[src/rtl/resp_rr_arbiter.sv]
// Two-requester round-robin response arbiter with burst locking
// and a registered single-entry output stage.
module resp_rr_arbiter #(
    parameter int DATA_W = 32,
    parameter int SRC_W  = 1
) (
    input  logic              clock,
    input  logic              reset,
    input  logic              io_in_0_valid,
    output logic              io_in_0_ready,
    input  logic [SRC_W-1:0]  io_in_0_bits_source,
    input  logic [DATA_W-1:0] io_in_0_bits_data,
    input  logic              io_in_0_bits_last,
    input  logic              io_in_1_valid,
    output logic              io_in_1_ready,
    input  logic [SRC_W-1:0]  io_in_1_bits_source,
    input  logic [DATA_W-1:0] io_in_1_bits_data,
    input  logic              io_in_1_bits_last,
    output logic              io_out_valid,
    input  logic              io_out_ready,
    output logic [SRC_W-1:0]  io_out_bits_source,
    output logic [DATA_W-1:0] io_out_bits_data,
    output logic              io_out_bits_last,
    output logic              io_out_chosen
);

    typedef enum logic [1:0] {
        UNLOCKED = 2'd0,
        LOCKED_0 = 2'd1,
        LOCKED_1 = 2'd2
    } lock_t;

    lock_t state;
    lock_t state_nxt;
    logic  prio;

    logic enq_ok;
    logic grant_0;
    logic grant_1;
    logic fire;
    logic sel;
    logic sel_last;

    assign enq_ok = !io_out_valid | io_out_ready;

    // A lock owner that goes idle keeps the lock; nobody is granted.
    always_comb begin
        grant_0 = 1'b0;
        grant_1 = 1'b0;
        unique case (1'b1)
            (state == LOCKED_0): grant_0 = io_in_0_valid;
            (state == LOCKED_1): grant_1 = io_in_1_valid;
            default: begin
                if (io_in_0_valid && io_in_1_valid) begin
                    grant_0 = !prio;
                    grant_1 = prio;
                end else begin
                    grant_0 = io_in_0_valid;
                    grant_1 = io_in_1_valid;
                end
            end
        endcase
    end

    assign io_in_0_ready = enq_ok & grant_0;
    assign io_in_1_ready = enq_ok & grant_1;

    assign fire     = io_in_0_ready | io_in_1_ready;
    assign sel      = grant_1;
    assign sel_last = sel ? io_in_1_bits_last : io_in_0_bits_last;

    always_comb begin
        state_nxt = state;
        if (fire) begin
            if (sel_last)
                state_nxt = UNLOCKED;
            else
                state_nxt = sel ? LOCKED_1 : LOCKED_0;
        end
    end

    always_ff @(posedge clock or posedge reset) begin
        if (reset)
            state <= UNLOCKED;
        else
            state <= state_nxt;
    end

    always_ff @(posedge clock or posedge reset) begin
        if (reset)
            prio <= 1'b0;
        else if (fire && sel_last)
            prio <= ~sel;
    end

    always_ff @(posedge clock or posedge reset) begin
        if (reset) begin
            io_out_valid       <= 1'b0;
            io_out_bits_source <= '0;
            io_out_bits_data   <= '0;
            io_out_bits_last   <= 1'b0;
            io_out_chosen      <= 1'b0;
        end else if (fire) begin
            io_out_valid       <= 1'b1;
            io_out_bits_source <= sel ? io_in_1_bits_source
                                      : io_in_0_bits_source;
            io_out_bits_data   <= sel ? io_in_1_bits_data
                                      : io_in_0_bits_data;
            io_out_bits_last   <= sel_last;
            io_out_chosen      <= sel;
        end else if (io_out_ready) begin
            io_out_valid <= 1'b0;
        end
    end

endmodule
[config.mk]
export PLATFORM = ihp-sg13g2
export DESIGN_NAME = resp_rr_arbiter
export DESIGN_NICKNAME = d
export VERILOG_FILES = /design/src/rtl/resp_rr_arbiter.sv
export SDC_FILE = /design/constraint.sdc
export NUM_CORES = 1
export LEC_CHECK = 0
export BUFFER_PORTS_ARGS = -buffer_cell sg13g2_buf_2
export CORE_ASPECT_RATIO = 0.6
export CORE_MARGIN = 20
export CORE_UTILIZATION = 52
export CTS_BUF_LIST = sg13g2_buf_4 sg13g2_buf_8
export CTS_CLUSTER_SIZE = 6
export DETAILED_ROUTE_END_ITERATION = 12
export PLACE_DENSITY = 0.86
export RECOVER_POWER = 100
export SLEW_MARGIN = 10
export SYNTH_ARGS = -nofsm -noshare
export SYNTH_HDL_FRONTEND = slang
export SYNTH_SLANG_ARGS = --single-unit
export TNS_END_PERCENT = 20
[constraint.sdc]
create_clock -name clock -period 1.6 [get_ports clock]
set_clock_uncertainty 0.1 [all_clocks]
set_input_delay 0.16 -clock clock [delete_from_list [all_inputs] [get_ports clock]]
set_output_delay 0.16 -clock clock [all_outputs]
set_load 0.02 [all_outputs]
Yosys cells after proc, flatten, opt, wreduce, memory -nomap -nowiden
Cells that the tools add are included.

word-level totals
  output and inout port bits = 38
  register bits after elaboration = 39
  bits of input ports = 73
  word-level logic and storage cells = 30

cells by class
  equal/unequal tests = 2
  reductions and logical operators = 5
  multiplexer cells = 11
  bitwise gates (word level) = 5

operators with widths
  kind                  count
  $mux W32              1
  $mux W1               6
  $mux W2               2
  $pmux W1 S2           2
  $and A1 B1 Y1         2
  $eq A2 B1 Y1 const B  1
  $eq A2 B2 Y1 const B  1
  $logic_and A1 B1 Y1   2
  $logic_not A1 Y1      2
  $or A1 B1 Y1          2
  $reduce_bool A2 Y1    1
  $not A1 Y1            1

Depth between registers and ports, before layout
Gate-level depths: netlist of the first run.

  depth in word-level cells = 6
  gate-level depth with buffers = 8
  depth with buffers taken out = 4

Worst setup path after synthesis of the first run
OpenSTA, ideal clock, no wires.

  path kind = reg2reg
  start point = reg state[1]
  end point = reg io_out_bits_data[0]
  setup time = 139 ps
  clock period less this slack = 1219 ps
  data arrival time = 980 ps
  slack = 381 ps
  stages on the path, launching flop included = 9
  path buffers = 4
  data required time = 1361 ps
  path through = dfrbpq_1 -> nor2b_1 -> buf_2 -> and2_1 -> buf_4 -> or3_1 -> buf_4 -> buf_8 -> a221oi_1

on the way
  cells in the longest elaborated chain, start to end = 4
  elaborated cells between the ends (all ways) = 8
  classes of those cells = eq/ne (2); mux (3); bitwise (3)

RTL lines
  item                                                 RTL line  source
  start: declaration                                   33        lock_t state;
  start signal: assignment                             86        state <= state_nxt;
  $eq A2 B2 Y1 / $eq A2 B1 Y1 (equally long branches)  52, 51
  $pmux W1 S2                                          50        unique case (1'b1)
  $and A1 B1 Y1 (on tied branches)                     65, 66
  $or A1 B1 Y1                                         68        assign fire = io_in_0_ready | io_in_1_ready;
  end signal: assignment                               107       io_out_bits_data <= sel ? io_in_1_bits_data
  end: declaration                                     22        output logic [DATA_W-1:0] io_out_bits_data,

Parallel ways exist; a longest one is shown, timed or not.
A chain may end at the register's enable or synchronous reset.

Worst setup path in the final report of the first run
  start point = reg io_out_valid
  end point = out io_in_1_ready

on the way
  cells in the longest elaborated chain, start to end = 3

RTL lines
  item                      RTL line  source
  start: declaration        19        output logic io_out_valid,
  start signal: assignment  98        io_out_valid <= 1'b0;
  start signal: assignment  104       io_out_valid <= 1'b1;
  start signal: assignment  112       io_out_valid <= 1'b0;
  $logic_not A1 Y1          44        assign enq_ok = !io_out_valid | io_out_ready;
  $or A1 B1 Y1              44
  $and A1 B1 Y1             66        assign io_in_1_ready = enq_ok & grant_1;
  end: declaration          15        output logic io_in_1_ready,

Every way passes these cells.

==> results of run 1 <==
==> area by class of cell <==
| type | count | area [µm²] | area share [%] |
|---|---|---|---|
| multi-input combinational | 164 | 2110 | 36.3 |
| sequential | 39 | 1910 | 32.8 |
| timing repair buffer | 181 | 1450 | 24.9 |
| inverter | 39 | 212 | 3.65 |
| clock buffer | 9 | 131 | 2.25 |
| clock inverter | 1 | 5.44 | 0.0935 |
==> cells by family (layout without fill, tap and decap cells) <==
kind of cell / after synthesis / after routing / share of synthesized area [%]
flip-flops: 39 / 39 / 41.5
AND/OR/NAND/NOR: 86 / 86 / 22.0
AO/OA/AOI/OAI: 77 / 77 / 23.5
multiplexers: 1 / 1 / 0.394
buffers and inverters: 83 / 230 / 12.7
==> stage by stage <==
stage                     hold WS [ps]  total power, mW  worst slack [ps]
after floorplan                    195             3.26               381
after global placement             188             3.92               285
after detailed placement           191             3.97               231
after CTS                         34.5             4.41              77.6
after global routing              22.0             4.55              12.4
final                             47.6             4.32               150
==> state kept, by name, indices dropped and copies added, names as in the netlist <==
register            cells
io_out_bits_data       32
io_out_bits_last        1
io_out_bits_source      1
io_out_chosen           1
io_out_valid            1
prio                    1
state                   2
==> metal layers <==
layer   wire (µm)  up-vias  global-route usage, %
Metal4        549        0                      0
Metal1          -     1463                      -
Metal3       6920       98                   17.8
Metal2       5850     1383                   22.4
Metal5          0        -                      0
==> worst max-delay path, delay by kind of cell (launching register included) <==
family,cells,cell delay (ps)
buffers and inverters,3,510
flip-flops,1,230
AND/OR/NAND/NOR,1,140
AO/OA/AOI/OAI,1,80
==> report_power, final <==
part	switching, mW	internal, mW
Combinational	1.13	0.673
Sequential	0.163	1.92
Clock	0.225	0.208
==> worst max path at each step <==
stage | start | to | slack (ps) | cells past startpoint
after global routing | io_out_valid | io_in_1_ready | 10 | 5
after floorplan | state[1] | io_out_bits_data[0] | 380 | 8
after detailed placement | io_in_0_valid | io_out_bits_data[9] | 230 | 8
final | io_out_valid | io_in_1_ready | 150 | 5
after global placement | state[1] | io_out_bits_data[4] | 280 | 6
after CTS | prio | io_in_1_ready | 80 | 5
==> cells in the final DEF (no fill, tap or decap), types with 9 or more instances in the layout <==
cell	n
buf_1	107
nor4_1	33
inv_1	40
buf_2	74
and4_1	33
buf_4	9
dfrbpq_1	39
a221oi_1	69
==> repair_timing <==
action	in CTS	in global routing
setup endpoints to repair	0	1
resized for setup	0	1
setup buffers	0	1
==> load_flow_metrics.sql, run 1 <==
INSERT INTO impl_metrics (metric_group, metric, value, unit) VALUES
('logic_synthesis', 'synth_cells', '286', ''),
('floorplanning', 'tapcell.inserted', '0', ''),
('detailed_routing', 'drtPass1Iterations', '4', ''),
('detailed_routing', 'post_drt_via_cell_ratio', '6.80', ''),
('setup_path', 'timing.critical_path.to_type', 'primary output', ''),
('clock_tree', 'clock-root-buffer', 'buf_4', ''),
('cells_and_area', 'final_net_count', '507', ''),
('job', 'drv.max_cap_violation_count', '0', ''),
('power', 'cellPowerDensity', '742', 'nW/µm²'),
('setup_path', 'cp_cell_sequence', 'nor2b_1, buf_1, buf_2, a21oi_1, buf_2', ''),
('clock_tree', 'ctsHoldBuffers', '0', ''),
('setup_path', 'cpMostUsedCell', 'buf_2', ''),
('power', 'worst_ir_drop_vdd', '8.94', 'mV'),
('logic_synthesis', 'synth.avg_cell_area', '16.1', 'µm²'),
('setup_path', 'largest_incremental_delay_on_the_critical_path', '230', 'ps'),
('floorplanning', 'core-area', '8230', 'µm²'),
('status', 'outcome', 'complete, no violations', ''),
('grt', 'global_route_wire_length_before_repair', '20.3', 'mm'),
('setup_path', 'critical_register_to_register_path_startpoint', 'state[1]', ''),
('grt', 'grt_antenna_before_repair', '0', ''),
('setup_path', 'worst-r2r-setup-slack', '180', 'ps'),
('setup_path', 'cp.arrival', '1190', 'ps'),
('setup_path', 'critPathSlowestCell', 'dfrbpq_1', ''),
('logic_synthesis', 'synth.lib_cells_used.distinct', '21', ''),
('floorplanning', 'num_io_pins', '111', ''),
('cells_and_area', 'finish.instance_area', '5820', 'µm²'),
('logic_synthesis', 'synth_flop_cell', 'dfrbpq_1', ''),
('logic_synthesis', 'yosys_register_bits', '39', ''),
('logic_synthesis', 'synth_nets', '359', ''),
('sta', 'final.period_utilization', '90.7', '%'),
('cells_and_area', 'layout-drive-gt1-share', '19.2', '%'),
('hold_path', 'min_from', 'io_in_0_bits_last', ''),
('sta', 'final_max_slew_viol_count', '0', ''),
('logic_synthesis', 'synthMostInstantiatedCell', 'a221oi_1', ''),
('placed_design', 'portBuffers', '110', ''),
('grt', 'grt.total_usage', '9.92', '%'),
('grt', 'grt_max_degree', '9', ''),
('sta', 'timing_hold_violations_final', '0', ''),
('sta', 'max_fanout_violation_count', '0', ''),
('placed_design', 'placed_cells_incl_taps', '422', ''),
('sta', 'grt_setup_unrepaired', 'no', ''),
('setup_path', 'rr_worst_depth', '6', ''),
('clock_tree', 'tritoncts_num_sinks', '39', ''),
('logic_synthesis', 'yosys_warnings', '1', ''),
('logic_synthesis', 'synth_sequential_area_ratio', '41.5', '%'),
('floorplanning', 'starting_density_of_the_core', '56.0', '%'),
('setup_path', 'critical_path_class', 'flop to primary output', ''),
('clock_tree', 'clkLatencyLatePin', '230', 'ps'),
('floorplanning', 'dieArea', '18200', 'µm²'),
('logic_synthesis', 'yosys.area.top_type_share', '41.5', '%'),
('detailed_routing', 'route.vias.total', '2944', ''),
('placed_design', 'finalWeightedCongestion', '0.584', ''),
('floorplanning', 'die_width', '162', 'µm'),
('cells_and_area', 'areaGrowthSynthToFinish', '26.3', '%'),
('setup_path', 'cp_data_required_time', '1340', 'ps'),
('sta', 'finalSetupViolations', '0', ''),
('placed_design', 'dpl.hpwl', '10.8', 'mm'),
('cells_and_area', 'final_cell_count_no_fill', '433', ''),
('hold_path', 'hold-path-cell-count', '3', ''),
('floorplanning', 'rows', '18', ''),
('power', 'power.static_leakage', '178', 'nW'),
('sta', 'totalNegativeSetupSlack', '0', 'ps'),
('clock_tree', 'cts_tree', 'built', ''),
('detailed_routing', 'routedWlPerCell', '30.8', 'µm'),
('setup_path', 'critPathMaxFanout', '8', ''),
('detailed_routing', 'route.final.wire_length', '13.3', 'mm'),
('clock_tree', 'path_clk_slew', '40', 'ps'),
('setup_path', 'rr_endpoint', 'io_out_bits_data[8]', ''),
('logic_synthesis', 'post-synth-top-area-cell', 'dfrbpq_1', ''),
('setup_path', 'cp-start-kind', 'flop', ''),
('clock_tree', 'cts_made_buffers', '9', '');
Power figures use the tool's default switching activity.
==> run 2: changes to the inputs <==
==> constraint.sdc (replaced) <==
create_clock -name clock -period 1.6 [get_ports clock]
set_clock_uncertainty 0.1 [all_clocks]
set_input_delay 0.32 -clock clock [delete_from_list [all_inputs] [get_ports clock]]
set_output_delay 0.32 -clock clock [all_outputs]
set_load 0.02 [all_outputs]
==> load_flow_metrics.sql, run 2 (synthesis results as in run 1) <==
INSERT INTO impl_metrics (metric_group, metric, value, unit) VALUES
('status', 'outcome', 'complete, no violations', ''),
('placed_design', 'finalWeightedCongestion', '0.603', ''),
('grt', 'vias_in_the_first_global_route', '3054', ''),
('grt', 'grt_max_degree', '9', ''),
('setup_path', 'critical_register_to_register_path_startpoint', 'state[1]', ''),
('setup_path', 'largest_incremental_delay_on_the_critical_path', '270', 'ps'),
('detailed_routing', 'route.final.wire_length', '13.6', 'mm'),
('floorplanning', 'rows', '18', ''),
('setup_path', 'cp_num_buf_inv', '2', ''),
('cells_and_area', 'areaGrowthSynthToFinish', '26.7', '%'),
('floorplanning', 'tapcell.inserted', '0', ''),
('setup_path', 'cpMostUsedCell', 'buf_1', ''),
('setup_path', 'crit_cells', '6', ''),
('clock_tree', 'clock-root-buffer', 'buf_4', ''),
('hold_path', 'min-delay-path-class', 'flop to flop', ''),
('sta', 'worst_slew_margin_rel', '90.2', '%'),
('cells_and_area', 'most_common_library_cell_in_the_layout_ignoring_fill_and_taps', 'buf_1', ''),
('setup_path', 'rr_endpoint', 'io_out_bits_data[4]', ''),
('cells_and_area', 'layout-drive-gt1-share', '20.9', '%'),
('detailed_routing', 'routedWlPerCell', '31.5', 'µm'),
('power', 'cellPowerDensity', '745', 'nW/µm²'),
('setup_path', 'worst-r2r-setup-slack', '120', 'ps'),
('floorplanning', 'starting_density_of_the_core', '56.0', '%'),
('power', 'worst_ir_drop_vdd', '8.16', 'mV'),
('sta', 'max_fanout_violation_count', '0', ''),
('grt', 'grt.total_usage', '10.1', '%'),
('sta', 'final_max_slew_viol_count', '0', ''),
('power', 'power.static_leakage', '181', 'nW'),
('detailed_routing', 'drt_iter0_markers', '181', ''),
('grt', 'global_route_wire_length_before_repair', '20.6', 'mm'),
('clock_tree', 'clkLatencyLatePin', '230', 'ps'),
('clock_tree', 'cts_tree', 'built', ''),
('hold_path', 'hold-path-cell-count', '2', ''),
('floorplanning', 'dieArea', '18200', 'µm²'),
('clock_tree', 'cts_made_buffers', '9', ''),
('cells_and_area', 'final_net_count', '505', ''),
('setup_path', 'critPathSlowestCell', 'nor4_1', ''),
('cells_and_area', 'num_antenna_cells', '0', ''),
('setup_path', 'cp_cell_sequence', 'nand2b_1, a21oi_1, buf_1, buf_1, nor4_1, a221oi_1', ''),
('hold_path', 'min_from', 'io_out_bits_data[11]', ''),
('cells_and_area', 'largest_register_ff_count', '32', ''),
('sta', 'timing_hold_violations_final', '0', ''),
('cells_and_area', 'utilization', '70.9', '%'),
('placed_design', 'placed_cells_incl_taps', '421', ''),
('setup_path', 'timing.critical_path.max_delay_family', 'simple AND/OR/NAND/NOR gates', ''),
('setup_path', 'timing.critical_path.to_type', 'flop', ''),
('job', 'drv.max_cap_violation_count', '0', ''),
('cells_and_area', 'max_flop_register', 'io_out_bits_data', ''),
('placed_design', 'portBuffers', '110', ''),
('grt', 'global_route.overflow_total', '0', ''),
('grt', 'grt_antenna_before_repair', '0', ''),
('placed_design', 'dpl.hpwl', '11.0', 'mm'),
('setup_path', 'cp_data_required_time', '1590', 'ps'),
('clock_tree', 'cts-root-to-sink-buffers', '2', ''),
('floorplanning', 'num_io_pins', '111', ''),
('setup_path', 'cp-start-kind', 'flop', ''),
('detailed_routing', 'post_drt_via_cell_ratio', '6.92', ''),
('sta', 'finalCriticalPeriod', '1480', 'ps'),
('setup_path', 'cp.arrival', '1480', 'ps'),
('sta', 'hold_worst_slack', '200', 'ps'),
('placed_design', 'dp_worst_setup_slack', '69.7', 'ps'),
('setup_path', 'critical_path_class', 'flop to flop', ''),
('clock_tree', 'ctsHoldBuffers', '0', ''),
('sta', 'maxClockFrequency', '675', 'MHz'),
('cells_and_area', 'final_cell_count_no_fill', '431', ''),
('cells_and_area', 'final.fill_count', '413', ''),
('sta', 'final.period_utilization', '92.6', '%'),
('clock_tree', 'path_clk_slew', '40', 'ps'),
('floorplanning', 'core-area', '8230', 'µm²'),
('cells_and_area', 'layout_common_cells', '98 x buf_1, 77 x buf_2, 69 x a221oi_1, 40 x inv_1, 39 x dfrbpq_1', ''),
('setup_path', 'critPathMaxFanout', '8', ''),
('cells_and_area', 'biggestRegsByFlops', 'io_out_bits_data: 32 flops, state: 2 flops', ''),
('sta', 'totalNegativeSetupSlack', '0', 'ps'),
('sta', 'least_margin_pin_slew', '246', 'ps'),
('detailed_routing', 'route.detailed.drc', '0', ''),
('setup_path', 'rr_worst_depth', '6', ''),
('floorplanning', 'die_h', '113', 'µm'),
('detailed_routing', 'route.vias.total', '2984', ''),
('floorplanning', 'die_width', '162', 'µm'),
('hold_path', 'holdPathEnd', 'io_out_bits_data[11]', ''),
('clock_tree', 'tritoncts_num_sinks', '39', ''),
('detailed_routing', 'drtPass1Iterations', '4', ''),
('clock_tree', 'clock_tree.htree_level_count', '3', ''),
('sta', 'grt_setup_unrepaired', 'no', ''),
('sta', 'post-route-worst-setup-slack', '118', 'ps'),
('detailed_routing', 'antenna_violating_nets_post_route', '0', ''),
('sta', 'finalSetupViolations', '0', '');
## run 2: cell types whose count changed in the layout (fill, tap and decap cells not counted)
| cell | delta |
|---|---|
| buf_4 | +4 |
| buf_1 | -9 |
| buf_2 | +3 |
## run 2: metrics by stage
stage	total power [mW]	instance area (µm²)
final	4.35	5840
after global routing	4.59	5840
after CTS	4.44	5900
after detailed placement	4.00	5770
after global placement	3.93	5770
after floorplan	3.26	4610
## run 2: power by group
group	total [mW]	switching, mW	internal, mW
Combinational	1.82	1.13	0.696
Sequential	2.10	0.175	1.92
Clock	0.432	0.224	0.208
Total	4.35	1.53	2.83
## run 2: timing repair
| item | CTS | global route |
|---|---|---|
| gates resized for setup | 0 | 2 |
| hold endpoints to repair | 0 | 0 |
| setup buffers | 0 | 0 |
| endpoints found under the setup margin | 0 | 6 |
## run 2: layout make-up
| class | count | area (µm²) | area share [%] |
|---|---|---|---|
| inverter | 39 | 212 | 3.64 |
| clock buffer | 9 | 131 | 2.24 |
| timing repair buffer | 179 | 1470 | 25.1 |
| multi-input combinational | 164 | 2110 | 36.2 |
| sequential | 39 | 1910 | 32.7 |
| clock inverter | 1 | 5.44 | 0.0932 |
## run 2: routing by layer
metal   wire, µm  GRT usage [%]  up-vias
Metal4       572              0        6
Metal5        47              0        -
Metal3      6950           18.2      131
Metal2      6000           22.9     1379
Metal1         -              -     1468
## run 2: worst max path at each step
stage	from	slack [ps]	endpoint
final	state[1]	120	io_out_bits_data[4]
after global routing	state[1]	10	io_out_bits_data[3]
after detailed placement	io_in_1_valid	70	io_out_bits_data[4]
after global placement	io_in_1_valid	170	io_out_bits_data[4]
after CTS	io_out_valid	110	io_in_1_ready
after floorplan	reset	290	io_out_bits_data[0]
## run 2: worst min-delay path, stage by stage (launching register included)
cell and delay, ps:
dfrbpq_1 180, inv_1 30, a221oi_1 60
